--- src/rtl/ddr_burst_arbiter.sv ---
// Arbitrates four cache-side requesters onto the single DDR controller burst port.
// Winner is latched at grant, held through BURST, and acknowledged with a one-cycle done pulse.
module ddr_burst_arbiter #(
  parameter int DDR_ADDR_WIDTH  = 28,
  parameter int BURST_LEN_WIDTH = 10,
  parameter int TIMEOUT_CYCLES  = 1023
) (
  input  logic                       clk,
  input  logic                       rst,
  input  logic                       init_calib_complete,
  input  logic                       ins_read_req,
  input  logic [DDR_ADDR_WIDTH-1:0]  ins_read_addr,
  input  logic [7:0]                 ins_read_len,
  input  logic                       data_read_req,
  input  logic [DDR_ADDR_WIDTH-1:0]  data_read_addr,
  input  logic [BURST_LEN_WIDTH-1:0] data_read_len,
  input  logic                       jmp_addr_read_req,
  input  logic                       data_store_req,
  input  logic [DDR_ADDR_WIDTH-1:0]  data_write_addr,
  input  logic [BURST_LEN_WIDTH-1:0] data_write_len,
  input  logic                       rd_burst_finish,
  input  logic                       wr_burst_finish,
  output logic                       rd_burst_req,
  output logic                       wr_burst_req,
  output logic [DDR_ADDR_WIDTH-1:0]  rd_burst_addr,
  output logic [BURST_LEN_WIDTH-1:0] rd_burst_len,
  output logic [DDR_ADDR_WIDTH-1:0]  wr_burst_addr,
  output logic [BURST_LEN_WIDTH-1:0] wr_burst_len,
  output logic [3:0]                 grant,
  output logic [3:0]                 done,
  output logic                       busy,
  output logic                       timeout_err,
  output logic [1:0]                 state_dbg
);

  // Handshake: rd/wr_burst_req rises with grant and holds until the matching
  // finish pulse (or watchdog expiry); the request drops on the edge after finish.
  typedef enum logic [1:0] {
    S_IDLE  = 2'd0,
    S_BURST = 2'd1,
    S_DONE  = 2'd2
  } state_t;

  localparam int CNT_W = $clog2(TIMEOUT_CYCLES + 1);

  state_t                     state;
  logic                       rr_data;
  logic                       len_zero;
  logic [CNT_W-1:0]           wd_cnt;
  logic [3:0]                 win;
  logic [DDR_ADDR_WIDTH-1:0]  rd_addr_sel;
  logic [BURST_LEN_WIDTH-1:0] rd_len_sel;
  logic                       match_finish;

  assign state_dbg = state;

  // rr_data=1 means data read is preferred over instruction read on a tie.
  always_comb begin
    win = 4'b0000;
    if (data_store_req)
      win = 4'b1000;
    else if (jmp_addr_read_req)
      win = 4'b0100;
    else if (data_read_req && (!ins_read_req || rr_data))
      win = 4'b0010;
    else if (ins_read_req)
      win = 4'b0001;
  end

  always_comb begin
    rd_addr_sel = win[0] ? ins_read_addr : data_read_addr;
    if (win[2])
      rd_len_sel = BURST_LEN_WIDTH'(1);
    else if (win[1])
      rd_len_sel = data_read_len;
    else
      rd_len_sel = BURST_LEN_WIDTH'(ins_read_len);
  end

  assign match_finish = grant[3] ? wr_burst_finish : rd_burst_finish;

  always_ff @(posedge clk) begin
    if (rst) begin
      state         <= S_IDLE;
      rr_data       <= 1'b0;
      len_zero      <= 1'b0;
      wd_cnt        <= '0;
      rd_burst_req  <= 1'b0;
      wr_burst_req  <= 1'b0;
      rd_burst_addr <= '0;
      rd_burst_len  <= '0;
      wr_burst_addr <= '0;
      wr_burst_len  <= '0;
      grant         <= 4'b0000;
      done          <= 4'b0000;
      busy          <= 1'b0;
      timeout_err   <= 1'b0;
    end else begin
      case (state)
        S_IDLE: begin
          done <= 4'b0000;
          if (init_calib_complete && (win != 4'b0000)) begin
            grant  <= win;
            busy   <= 1'b1;
            wd_cnt <= '0;
            state  <= S_BURST;
            if (win[3]) begin
              wr_burst_addr <= data_write_addr;
              wr_burst_len  <= data_write_len;
              wr_burst_req  <= (data_write_len != '0);
              len_zero      <= (data_write_len == '0);
            end else begin
              rd_burst_addr <= rd_addr_sel;
              rd_burst_len  <= rd_len_sel;
              rd_burst_req  <= (rd_len_sel != '0);
              len_zero      <= (rd_len_sel == '0);
            end
          end
        end
        S_BURST: begin
          if (len_zero || match_finish) begin
            rd_burst_req <= 1'b0;
            wr_burst_req <= 1'b0;
            done         <= grant;
            state        <= S_DONE;
          end else if (wd_cnt == CNT_W'(TIMEOUT_CYCLES - 1)) begin
            rd_burst_req <= 1'b0;
            wr_burst_req <= 1'b0;
            timeout_err  <= 1'b1;
            done         <= grant;
            state        <= S_DONE;
          end else begin
            wd_cnt <= wd_cnt + 1'b1;
          end
        end
        S_DONE: begin
          done   <= 4'b0000;
          grant  <= 4'b0000;
          busy   <= 1'b0;
          wd_cnt <= '0;
          state  <= S_IDLE;
          // Losing side of the data/ins pair becomes preferred next time.
          if (grant[0] || grant[1])
            rr_data <= grant[0];
        end
        default: state <= S_IDLE;
      endcase
    end
  end

endmodule

--- config.mk ---
export PLATFORM = asap7
export DESIGN_NAME = ddr_burst_arbiter
export DESIGN_NICKNAME = d
export VERILOG_FILES = /design/src/rtl/ddr_burst_arbiter.sv
export SDC_FILE = /design/constraint.sdc
export NUM_CORES = 1
export LEC_CHECK = 0
export BUFFER_PORTS_ARGS = -buffer_cell BUFx2_ASAP7_75t_R
export CELL_PAD_IN_SITES_DETAIL_PLACEMENT = 1
export CELL_PAD_IN_SITES_GLOBAL_PLACEMENT = 2
export CORE_ASPECT_RATIO = 1.2
export CORE_UTILIZATION = 26
export CORNER = TC
export DETAILED_ROUTE_END_ITERATION = 8
export MAX_ROUTING_LAYER = M5
export PLACE_DENSITY = 0.78
export SLEW_MARGIN = 15
export SYNTH_ARGS = -nofsm -noshare
export SYNTH_HDL_FRONTEND = slang
export SYNTH_SLANG_ARGS = --single-unit
--- constraint.sdc ---
# times in ps, capacitances in fF
create_clock -name clk -period 320 [get_ports clk]
set_input_delay 32 -clock clk [delete_from_list [all_inputs] [get_ports clk]]
set_output_delay 32 -clock clk [all_outputs]
set_load 3 [all_outputs]
After elaboration in Yosys (flattened, before gate mapping)
Cells that the tools add are included.
{"block": "word_totals", "reg_bits": 102, "in_bits": 121, "output_inout_bits": 90, "wordCells": 86}
{"block": "classes", "n_addsub": 1, "n_eq_ne": 9, "n_mux": 32, "n_bitwise": 2, "n_reduce_logical": 28}
{"operator": "2-to-1 mux 10 bit", "n": 5}
{"operator": "one-hot mux 10 bit (3 select lines)", "n": 1}
{"operator": "2-to-1 mux 28 bit", "n": 1}
{"operator": "logical NOT 10 bit", "n": 2}
{"operator": "nonzero test 10 bit", "n": 2}
{"operator": "2-to-1 mux 4 bit", "n": 4}
{"operator": "one-hot mux 4 bit (2 select lines)", "n": 2}
{"operator": "AND reduction 4 bit", "n": 3}
{"operator": "adder 10 x 1 -> 10 bit (second input constant)", "n": 1}
{"operator": "== test 10 bit (second input constant)", "n": 1}
{"operator": "2-to-1 mux 1 bit", "n": 10}
{"operator": "!= test 2 bit (second input constant)", "n": 5}
{"operator": "AND reduction 2 bit", "n": 5}
{"operator": "AND reduction 3 bit", "n": 3}
{"operator": "2-to-1 mux 2 bit", "n": 4}
{"operator": "one-hot mux 1 bit (2 select lines)", "n": 3}
{"operator": "nonzero test 2 bit", "n": 3}
{"operator": "one-hot mux 2 bit (2 select lines)", "n": 1}
{"operator": "nonzero test 4 bit", "n": 1}
{"operator": "logical OR 1 bit", "n": 3}
{"operator": "2-to-1 mux 3 bit", "n": 1}
{"operator": "!= test 3 bit (second input constant)", "n": 1}
{"operator": "nonzero test 3 bit", "n": 1}
{"operator": "== test 2 x 1 -> 1 bit (second input constant)", "n": 1}
{"operator": "6 further kinds", "n": 8}

Depth between registers and ports, before layout
Gate-level depths: netlist of run 1.
{"block": "depth", "word_depth": 12, "ltp_mapped": 8}

Least setup slack after synthesis of run 1
No wires, ideal clock.
{"block": "synth_path", "kind": "flip-flop to flip-flop", "start": "reg wd_cnt[5]", "end": "reg wd_cnt[3]", "setup_time_ps": 14.7, "arrival_time_ps": 282.7, "required_ps": 305.3, "setup_slack_ps": 22.5, "stages_incl_launch_ff": 8, "n_path_buf": 1, "period_less_slack_ps": 297.5, "cell_sequence": "DFFHQNx1 -> OR4x1 -> OR4x1 -> AO32x1 -> BUFx3 -> AND3x1 -> XNOR2x2 -> AND2x4"}
{"block": "synth_via", "elab_chain_cells": 3}
{"item": "start, declared", "line_no": "49", "rtl": "logic [CNT_W-1:0] wd_cnt;"}
{"item": "start signal, assigned", "line_no": "133", "rtl": "wd_cnt <= wd_cnt + 1'b1;"}
{"item": "== test 10 bit", "line_no": "126", "rtl": "end else if (wd_cnt == CNT_W'(TIMEOUT_CYCLES - 1)) begin"}
{"item": "!= test 2 bit (no line)"}
{"item": "AND reduction 4 bit (no line)"}
Every way passes these cells.
A chain may end at the register's enable or synchronous reset.

Final worst setup path of run 1
Ends and elaborated chain as after synthesis.

==> metrics.log, run 1 <==
[metrics] router iterations before antenna repair: 4
[metrics] max-slew violations: 0
[metrics] Floorplan Core Area: 268 um^2
[metrics] overall routed net length: 2100 um
[metrics] WL/cell: 2.21 um
[metrics] mean area per synthesized cell: 0.122 um^2
[metrics] Area growth, synth to finish: 31.1%
[metrics] largest fanout on the critical path: 8
[metrics] clock tree from TritonCTS: done
[metrics] hold-fix buffers at CTS: 39
[metrics] M4 wire len: 158 um
[metrics] y dimension of the die: 20.1 um
[metrics] final worst-path cycle share: 0.953
[metrics] maximum clock rate: 3280 MHz
[metrics] post-route worst hold slack: 4.27 ps
[metrics] number of clock sinks seen by CTS: 102
[metrics] effective utilization at floorplan: 0.265
[metrics] unrepaired setup endpoints after global routing: false
[metrics] DRC violation count after routing: 0
[metrics] post-route total power: 0.843 mW
[metrics] global router's overall resource usage: 0.0953
[metrics] transition time of the tightest slew-check pin: 97.5 ps
[metrics] final number of hold-violating endpoints: 0
[metrics] wire length on M3: 976 um
[metrics] detailed placement HPWL: 1590 um
[metrics] number of nets produced by synthesis: 701
[metrics] antenna fix cells: 0
[metrics] number of global-route vias before repair: 6058
[metrics] data arrival at the endpoint of the critical path: 360 ps
[metrics] routed length on M2: 820 um
[metrics] leading cell types in the layout, fill and taps excluded: 250 x BUFx2, 117 x AO21x1, 105 x INVx1
[metrics] remaining antenna violation count: 0
[metrics] count of placed standard cells including taps: 898
[metrics] worst ir drop on vdd: 2.22 mV
[metrics] fillers: 1648
[metrics] number of setup violations in the final report: 0
[metrics] final total negative setup slack: 0 ps
[metrics] Yosys reg bits: 102
[metrics] crit-path max cell delay: 67 ps
[metrics] CTS buffer count: 9
[metrics] top-area cell type share of the netlist area: 0.420
[metrics] number of gates resized after CTS: 0
[metrics] Clock H-tree levels: 3
[metrics] clock transition at the registers of the reported paths: 29 ps
[metrics] most frequent standard cell in the layout excluding fill and tap cells: BUFx2
[metrics] run status: finished clean
[metrics] clock tree root driver cell: BUFx4
[metrics] cell taking the most area after synthesis: DFFHQNx1
[metrics] Post-Synthesis Cell Area: 70.8 um^2
[metrics] CTS Buffer Depth: 2
[metrics] path category of the worst min-delay check: input pin to register
[metrics] number of different library cells in the post-synthesis netlist: 29
[metrics] fin cells: 952
[metrics] launching element type of the critical path: register
[metrics] Post-Synthesis Cells: 580
[metrics] CP Cell Sequence: OR4x1, OR4x1, AO32x1, AND3x1, XNOR2x2, AND2x4
[metrics] global-route wire length before repair: 3200 um
[metrics] number of warnings issued by yosys: 1
[metrics] FP Rows: 66
[metrics] library cell appearing most often on the critical path: OR4x1
[metrics] Max Cap Viol: 0
[metrics] drt initial violations: 84
[metrics] cell types occupying the most area after synthesis: DFFHQNx1 42%, AO21x1 14%, OA211x2 12%
[metrics] fraction of final layout cells with drive strength greater than 1: 0.511
[metrics] standard cell with the maximum stage delay on the critical path: DFFHQNx1
[metrics] Setup Buffers After CTS: 0
[metrics] Pwr Density: 9080 nW/um^2
[metrics] number of placed I/O pins: 211
[metrics] horizontal extent of the die: 17.1 um
[metrics] routability congestion estimate: 0.556
[metrics] pin count of the biggest net entering global routing: 39
[metrics] total via count in the routed design: 6082
[metrics] overall die area: 343 um^2
[metrics] Fin Clk Skew: 5.01 ps
[metrics] clock period minus final worst setup slack: 305 ps
[metrics] GRT Residual Overflow: 0
[metrics] total leakage power: 84.7 nW
[metrics] vias per std cell: 6.39
[metrics] endpoint type of the worst setup path: register
[metrics] clock latency reported for the late side of the worst-skew pair: 69 ps
[metrics] Relative slew margins: 0.695
[metrics] part of the Yosys area used for sequential elements: 0.420
[metrics] Nets: 937
[metrics] fraction of the core area covered by cells at the end of the flow: 0.347
[metrics] Port Buffer Count: 210
[metrics] WP data required: 375 ps
[metrics] critical path type: register to register
==> where the power goes <==
group / internal [mW] / switching, mW / leakage (nW) / total, mW
Combinational: 0.112 / 0.113 / 60.1 / 0.225
Clock: 0.0767 / 0.125 / 1.82 / 0.202
Sequential: 0.409 / 0.00797 / 22.8 / 0.417
Total: 0.598 / 0.246 / 84.7 / 0.843
==> stage by stage <==
step	cell area [um^2]	setup WS, ps
6_report	92.8	15.1
2_1_floorplan	70.8	22.5
3_5_place_dp	88.5	16.2
3_3_place_gp	88.5	20.8
5_1_grt	92.8	6.40
4_1_cts	92.8	13.8
==> layout make-up <==
cell class | instances | area, um^2 | share of cell area
flip-flops and latches | 102 | 29.7 | 0.320
well taps | 132 | 3.85 | 0.0415
multi-input cells | 326 | 32.9 | 0.355
repair buffers | 271 | 20.1 | 0.217
inverters | 106 | 4.65 | 0.0501
clock buffers | 12 | 1.31 | 0.0141
clock inverters | 3 | 0.219 | 0.00236
==> synthesized netlist by cell type <==
cell type	n
AND2x2	46
AND2x4	1
AND3x1	17
AND4x1	2
AND5x1	2
AO21x1	117
AO32x1	8
AOI211x1	2
AOI21x1	6
AOI221x1	1
BUFx2	41
BUFx3	4
BUFx6f	1
DFFHQNx1	102
INVx1	106
NAND2x1	7
NAND2x2	1
NAND3x1	1
NOR2x1	2
NOR3x1	3
OA211x2	75
OA21x2	5
OAI22x1	4
OR2x2	1
OR3x1	5
OR4x1	11
OR5x1	3
XNOR2x1	3
XNOR2x2	3
==> critical path: cells and delay by family, from the launching register on <==
kind            cells  cell delay (ps)
simple gates        4              142
flops               1               67
compound gates      1               50
xor+xnor            1               32
==> worst paths after layout <==
path                                 from          end  slack [ps]  cells after the start
worst max register to register  wd_cnt[5]    wd_cnt[3]          15                      6
worst max-delay path            wd_cnt[5]    wd_cnt[3]          15                      6
worst min-delay path                  rst  timeout_err           4                      3
worst min register to register   grant[2]      done[2]          53                      1
==> flip-flops by register name (all words and copies together), names as in the netlist <==
register / flops
busy: 1
done: 4
grant: 4
len_zero: 1
rd_burst_addr: 28
rd_burst_len: 10
rd_burst_req: 1
rr_data: 1
state_dbg: 2
timeout_err: 1
wd_cnt: 10
wr_burst_addr: 28
wr_burst_len: 10
wr_burst_req: 1
==> cells by family (layout without fill, tap and decap cells) <==
| kind of cell | after synthesis | count (layout) | synth area share |
|---|---|---|---|
| AOI/OAI and AO/OA | 218 | 218 | 0.314 |
| buffers and inverters | 152 | 392 | 0.115 |
| DFF | 102 | 102 | 0.420 |
| and+or+nand+nor | 102 | 102 | 0.137 |
| xor gates and xnor gates | 6 | 6 | 0.0142 |
==> metal layers <==
layer,GRT usage,part of all wire,up-vias
M1,-,-,2442
M4,0.0199,0.075,137
M5,0.0348,0.069,0
M7,-,0,-
M3,0.145,0.46,323
M6,-,0,0
M2,0.160,0.39,3180
(Power assumes the default switching activity.)
==> inputs of run 2 (changes only) <==
==> constraint.sdc (replaced) <==
# times in ps, capacitances in fF
create_clock -name clk -period 320 [get_ports clk]
set_input_delay 48 -clock clk [delete_from_list [all_inputs] [get_ports clk]]
set_output_delay 48 -clock clk [all_outputs]
set_load 3 [all_outputs]
==> run 2 against run 1 <==
  * Register-to-register slack better by 4 ps
  * Sequential cell count did not move
  * Setup slack better by 4.1 ps
  * Die area unchanged
  * Largest power group unchanged
==> metrics.log, run 2 (synthesized netlist as in run 1, its figures left out) <==
[metrics] max-slew violations: 0
[metrics] leading cell types in the layout, fill and taps excluded: 212 x BUFx2, 117 x AO21x1, 105 x INVx1
[metrics] fraction of final layout cells with drive strength greater than 1: 0.491
[metrics] RR Endpoint: wd_cnt[3]
[metrics] Fin Clk Skew: 4.92 ps
[metrics] horizontal extent of the die: 17.1 um
[metrics] count of placed standard cells including taps: 903
[metrics] worst hold endpoint: wr_burst_addr[27]
[metrics] post-route total power: 0.859 mW
[metrics] Relative slew margins: 0.534
[metrics] Critical R2R Launch: wd_cnt[7]
[metrics] pin count of the biggest net entering global routing: 45
[metrics] Pwr Density: 9430 nW/um^2
[metrics] global-route wire length before repair: 3100 um
[metrics] overall routed net length: 2060 um
[metrics] run status: finished clean
[metrics] CTS Buffer Depth: 2
[metrics] number of setup violations in the final report: 0
[metrics] R2R depth: 6
[metrics] fin cells: 920
[metrics] library cell appearing most often on the critical path: OR4x1
[metrics] WP data required: 376 ps
[metrics] share of power burned in registers: 0.486
[metrics] CP Cell Sequence: OR4x1, OR4x1, AO32x1, AND3x1, XNOR2x2, AND2x4
[metrics] biggest registers after layout: rd_burst_addr: 28 flops, wr_burst_addr: 28 flops
[metrics] remaining antenna violation count: 0
[metrics] Setup Buffers After CTS: 0
[metrics] Floorplan Core Area: 268 um^2
[metrics] clock tree root driver cell: BUFx4
[metrics] global router's overall resource usage: 0.0933
[metrics] Max Cap Viol: 0
[metrics] effective utilization at floorplan: 0.265
[metrics] Worst Hold Launch: data_write_addr[27]
[metrics] switching component of the power: 0.250 mW
[metrics] maximum clock rate: 3320 MHz
[metrics] drt initial violations: 101
[metrics] logic gate share of total power: 0.254
[metrics] worst ir drop on vdd: 2.15 mV
[metrics] path category of the worst min-delay check: input pin to register
[metrics] clock transition at the registers of the reported paths: 31 ps
[metrics] final total negative setup slack: 0 ps
[metrics] largest fanout on the critical path: 9
[metrics] Crit path buffers/inverters: 0
[metrics] Port Buffer Count: 210
[metrics] slack of the worst reg-to-reg path: 19 ps
[metrics] router iterations before antenna repair: 4
[metrics] clock tree from TritonCTS: done
[metrics] clock latency reported for the late side of the worst-skew pair: 67 ps
[metrics] detailed placement HPWL: 1570 um
[metrics] antenna fix cells: 0
[metrics] most frequent standard cell in the layout excluding fill and tap cells: BUFx2
[metrics] data arrival at the endpoint of the critical path: 356 ps
[metrics] launching element type of the critical path: register
[metrics] switching power share of the total: 0.292
[metrics] total leakage power: 84.0 nW
[metrics] y dimension of the die: 20.1 um
[metrics] number of global-route vias before repair: 5756
[metrics] final worst-path cycle share: 0.940
[metrics] clock period minus final worst setup slack: 301 ps
[metrics] WL/cell: 2.24 um
[metrics] final number of hold-violating endpoints: 0
[metrics] Clock H-tree levels: 3
[metrics] GRT Residual Overflow: 0
[metrics] overall die area: 343 um^2
[metrics] critical path type: register to register
[metrics] Area growth, synth to finish: 28.6%
[metrics] Nets: 904
[metrics] number of clock sinks seen by CTS: 102
[metrics] endpoint type of the worst setup path: register
[metrics] CTS buffer count: 9
[metrics] vias per std cell: 6.46
[metrics] total via count in the routed design: 5941
[metrics] number of placed I/O pins: 211
[metrics] Cells on Worst Hold Path: 2
[metrics] standard cell with the maximum stage delay on the critical path: DFFHQNx1
[metrics] crit-path max cell delay: 63 ps
[metrics] Int Pwr: 0.608 mW
[metrics] Top delay family on crit path: simple AND/OR/NAND/NOR gates
[metrics] DRC violation count after routing: 0
[metrics] unrepaired setup endpoints after global routing: false
[metrics] transition time of the tightest slew-check pin: 149 ps
[metrics] FP Rows: 66
[metrics] fraction of the core area covered by cells at the end of the flow: 0.340
[metrics] clock share of power: 0.261
[metrics] routability congestion estimate: 0.554
==> run 2: cell count changes in the layout (fill, tap and decap cells not counted), sizes merged <==
cell,delta
BUF,-34
INV,+2
==> run 2: layer usage <==
layer	GRT usage	wire (um)	up-vias
M1	-	-	2376
M2	0.158	818	3096
M3	0.138	929	320
M4	0.0227	164	149
M5	0.0329	148	0
M6	-	0	0
M7	-	0	-
==> run 2: what timing repair did <==
action                    CTS  global route
hold buffers                0             1
resized for setup           0             0
hold endpoints to repair    0             1
==> run 2: worst max-delay path by stage <==
stage,startpoint,end,slack [ps],depth (start not counted)
2_1_floorplan,wd_cnt[5],wd_cnt[3],23,7
3_3_place_gp,data_store_req,rd_burst_addr[4],22,7
3_5_place_dp,ins_read_req,wd_cnt[3],21,7
4_1_cts,wd_cnt[7],wd_cnt[3],20,6
5_1_grt,wd_cnt[7],wd_cnt[3],12,6
6_report,wd_cnt[7],wd_cnt[3],19,6
==> run 2: final cells by class <==
class / count / area (um^2)
Clock buffer: 11 / 1.43
Clock inverter: 5 / 0.365
Fill cell: 1650 / 176
Inverter: 106 / 4.65
Multi-Input combinational cell: 326 / 32.9
Sequential cell: 102 / 29.7
Tap cell: 132 / 3.85
Timing Repair Buffer: 238 / 18.1
==> run 2: worst register-to-register path: cells and delay by family (launching register included) <==
family,cells,stage delay [ps]
and+or+nand+nor,4,142
AOI/OAI and AO/OA,1,54
DFF,1,63
xor gates and xnor gates,1,31
==> run 2: metrics by stage <==
| stage | cell area (um^2) | worst slack [ps] | hold slack, ps |
|---|---|---|---|
| after floorplan | 70.8 | 22.5 | 50.9 |
| after detailed placement | 89.2 | 20.7 | 53.0 |
| after CTS | 91.0 | 19.7 | 1.62 |
| after global placement | 89.2 | 21.5 | 53.0 |
| after global routing | 91.1 | 12.0 | 0.704 |
| final | 91.1 | 19.1 | 8.56 |
==> run 2: power groups by stage <==
stage,clock network (mW),logic [mW],registers [mW]
2_1_floorplan,0,0.150,0.432
3_3_place_gp,0,0.220,0.433
3_5_place_dp,0,0.220,0.434
4_1_cts,0.230,0.221,0.417
5_1_grt,0.240,0.229,0.418
6_report,0.224,0.218,0.417
==> inputs of run 3 (changes only) <==
ABC_AREA = 1   (was not set)
PLACE_DENSITY = 0.77   (was 0.78)
==> run 3 against run 2 <==
  * Sequential share of layout area shrank 3.1 points
  * Register-to-register slack gained 4 ps
  * Final cell count grew 11%
  * Die area grew 9.0%
  * Core utilization grew 0.20 points
  * Maximum frequency grew 1.4%
  * Non-clock buffer count grew 28
  * Count of clock-buffer cells in the layout grew 2
  * Wire length grew 5.8%
  * Critical path depth grew 3
  * Synthesized cell count grew 12%
==> metrics.log, run 3 <==
[metrics] total via count in the routed design: 6403
[metrics] critical path type: register to register
[metrics] final number of hold-violating endpoints: 0
[metrics] WP data required: 373 ps
[metrics] fin cells: 1025
[metrics] most frequent standard cell in the layout excluding fill and tap cells: BUFx2
[metrics] M4 wire len: 119 um
[metrics] overall routed net length: 2180 um
[metrics] number of nets produced by synthesis: 768
[metrics] remaining antenna violation count: 0
[metrics] total leakage power: 91.2 nW
[metrics] overall die area: 373 um^2
[metrics] post-route worst hold slack: 10.3 ps
[metrics] Post-Synthesis Cell Area: 77.9 um^2
[metrics] GRT Residual Overflow: 0
[metrics] global router's overall resource usage: 0.0919
[metrics] DRC violation count after routing: 0
[metrics] antenna fix cells: 0
[metrics] cell taking the most area after synthesis: DFFHQNx1
[metrics] router iterations before antenna repair: 3
[metrics] count of placed standard cells including taps: 972
[metrics] Int Pwr: 0.658 mW
[metrics] Synth top cells by count: 128 x OA21x2, 125 x INVx1, 102 x DFFHQNx1
[metrics] number of gates resized after CTS: 0
[metrics] mean area per synthesized cell: 0.120 um^2
[metrics] Nets: 1004
[metrics] number of different library cells in the post-synthesis netlist: 28
[metrics] maximum clock rate: 3370 MHz
[metrics] detailed placement HPWL: 1660 um
[metrics] biggest registers after layout: rd_burst_addr: 28 flops, wr_burst_addr: 28 flops
[metrics] area of all placed cells without fillers: 101 um^2
[metrics] library cell with the highest instance count after synthesis: OA21x2
[metrics] Pwr Density: 9250 nW/um^2
[metrics] Clock H-tree levels: 3
[metrics] top-area cell type share of the netlist area: 0.382
[metrics] switching power share of the total: 0.293
[metrics] FP Rows: 69
[metrics] clock period minus final worst setup slack: 297 ps
[metrics] global-route wire length before repair: 3320 um
[metrics] fraction of final layout cells with drive strength greater than 1: 0.522
[metrics] clock tree root driver cell: BUFx4
[metrics] Post-Synthesis Cells: 647
[metrics] drt initial violations: 121
[metrics] logic gate share of total power: 0.255
[metrics] simple logic cell fraction of the synthesized area: 0.199
[metrics] number of warnings issued by yosys: 1
[metrics] Area growth, synth to finish: 29.1%
[metrics] hold-fix buffers at CTS: 38
[metrics] switching component of the power: 0.272 mW
[metrics] share of synthesized flip-flops with an asynchronous set or reset: 0
[metrics] clock share of power: 0.291
[metrics] wire length on M3: 984 um
[metrics] fraction of synthesized cell area in xor and xnor cells: 0.00617
[metrics] post-synthesis adder-cell area fraction: 0
[metrics] path category of the worst min-delay check: input pin to register
[metrics] clock latency reported for the late side of the worst-skew pair: 69 ps
[metrics] routability congestion estimate: 0.587
[metrics] share of power burned in registers: 0.453
[metrics] endpoint type of the worst setup path: register
[metrics] number of global-route vias before repair: 6250
[metrics] WL/cell: 2.13 um
[metrics] commonest register cell after synthesis: DFFHQNx1
[metrics] clock tree from TritonCTS: done
[metrics] share of the synthesized area in compound gates (AO/OA/AOI/OAI): 0.293
[metrics] data arrival at the endpoint of the critical path: 350 ps
[metrics] CTS buffer count: 9
[metrics] final worst-path cycle share: 0.927
[metrics] pin count of the biggest net entering global routing: 57
[metrics] horizontal extent of the die: 17.8 um
[metrics] cell types occupying the most area after synthesis: DFFHQNx1 38%, OA21x2 17%, INVx1 7.0%
[metrics] largest fanout on the critical path: 10
[metrics] launching element type of the critical path: register
[metrics] Port Buffer Count: 210
[metrics] Relative slew margins: 0.624
[metrics] number of clock sinks seen by CTS: 102
[metrics] y dimension of the die: 21.0 um
[metrics] Floorplan Core Area: 294 um^2
[metrics] CTS Buffer Depth: 2
[metrics] Max Cap Viol: 0
[metrics] run status: finished clean
[metrics] Setup Buffers After CTS: 0
[metrics] max-slew violations: 0
[metrics] unrepaired setup endpoints after global routing: false
[metrics] vias per std cell: 6.25
[metrics] routed length on M2: 859 um
[metrics] leading cell types in the layout, fill and taps excluded: 248 x BUFx2, 128 x OA21x2, 124 x INVx1
[metrics] Fin Clk Skew: 5.51 ps
[metrics] largest family of logic cells by synthesized area: compound AO/OA/AOI/OAI gates
[metrics] Yosys reg bits: 102
[metrics] slack of the worst reg-to-reg path: 23 ps
[metrics] post-route total power: 0.930 mW
[metrics] transition time of the tightest slew-check pin: 120 ps
[metrics] final total negative setup slack: 0 ps
[metrics] effective utilization at floorplan: 0.265
[metrics] number of setup violations in the final report: 0
[metrics] worst ir drop on vdd: 3.70 mV
[metrics] number of placed I/O pins: 211
[metrics] part of the Yosys area used for sequential elements: 0.382
[metrics] clock transition at the registers of the reported paths: 32 ps
[metrics] cell area reported after detailed placement: 95.5 um^2
run 3: changes by cell type in the layout (fill, tap and decap cells not counted), sizes merged, moves of 6 or more:
cell	change
NAND2	+55
OA21	+123
NAND3	+7
OR4	+20
BUF	+30
NOR2	+25
INV	+20
AO21	-107
AND2	-39
AOI21	+22
AND3	-7
OAI21	+13
XNOR2	-6
OA211	-45
run 3: area by class of cell:
class	count	area (um^2)
fill	1801	193
multi-input combinational	375	38.9
sequential	102	29.7
timing repair buffer	266	19.9
inverter	129	5.77
tap	138	4.02
clock buffer	13	2.11
clock inverter	2	0.190
run 3: per-layer routing:
layer	track usage	vias to the layer above	part of all wire
M6	-	0	0
M7	-	-	0
M1	-	2588	-
M2	0.148	3364	0.39
M4	0.0198	158	0.055
M3	0.135	293	0.45
M5	0.0451	0	0.10
run 3: cells by family after synthesis:
family | count (synthesis)
compound gates | 214
flops | 102
xor+xnor | 3
buf+inv | 170
simple gates | 158
run 3: critical path, stage by stage (launching register included):
cell,delay [ps]
DFFHQNx1,71
INVx1,20
NOR2x1,16
AND3x1,28
AND3x4,32
NOR2x1,23
AOI21x1,23
BUFx3,36
NAND2x1,16
AOI21x1,12
run 3: through the flow:
step                worst slack, ps  utilization
global route                   8.00        0.342
finish                         23.3        0.342
CTS                            21.7        0.342
detailed placement             26.8        0.325
global placement               27.4        0.325
floorplan                      51.0            -
run 3: final timing paths:
path / startpoint / endpoint / cells past startpoint
worst min-delay path: data_store_req / grant[3] / 2
worst max register to register: wd_cnt[0] / wd_cnt[2] / 9
worst max-delay path: wd_cnt[0] / wd_cnt[2] / 9
worst min register to register: rd_burst_len[8] / rd_burst_len[8] / 1
run 3: power groups by stage:
| stage | registers, mW | clock network [mW] | logic (mW) |
|---|---|---|---|
| 2_1_floorplan | 0.437 | 0 | 0.164 |
| 3_5_place_dp | 0.438 | 0 | 0.232 |
| 3_3_place_gp | 0.438 | 0 | 0.231 |
| 4_1_cts | 0.422 | 0.277 | 0.241 |
| 5_1_grt | 0.423 | 0.289 | 0.251 |
| 6_report | 0.422 | 0.271 | 0.238 |
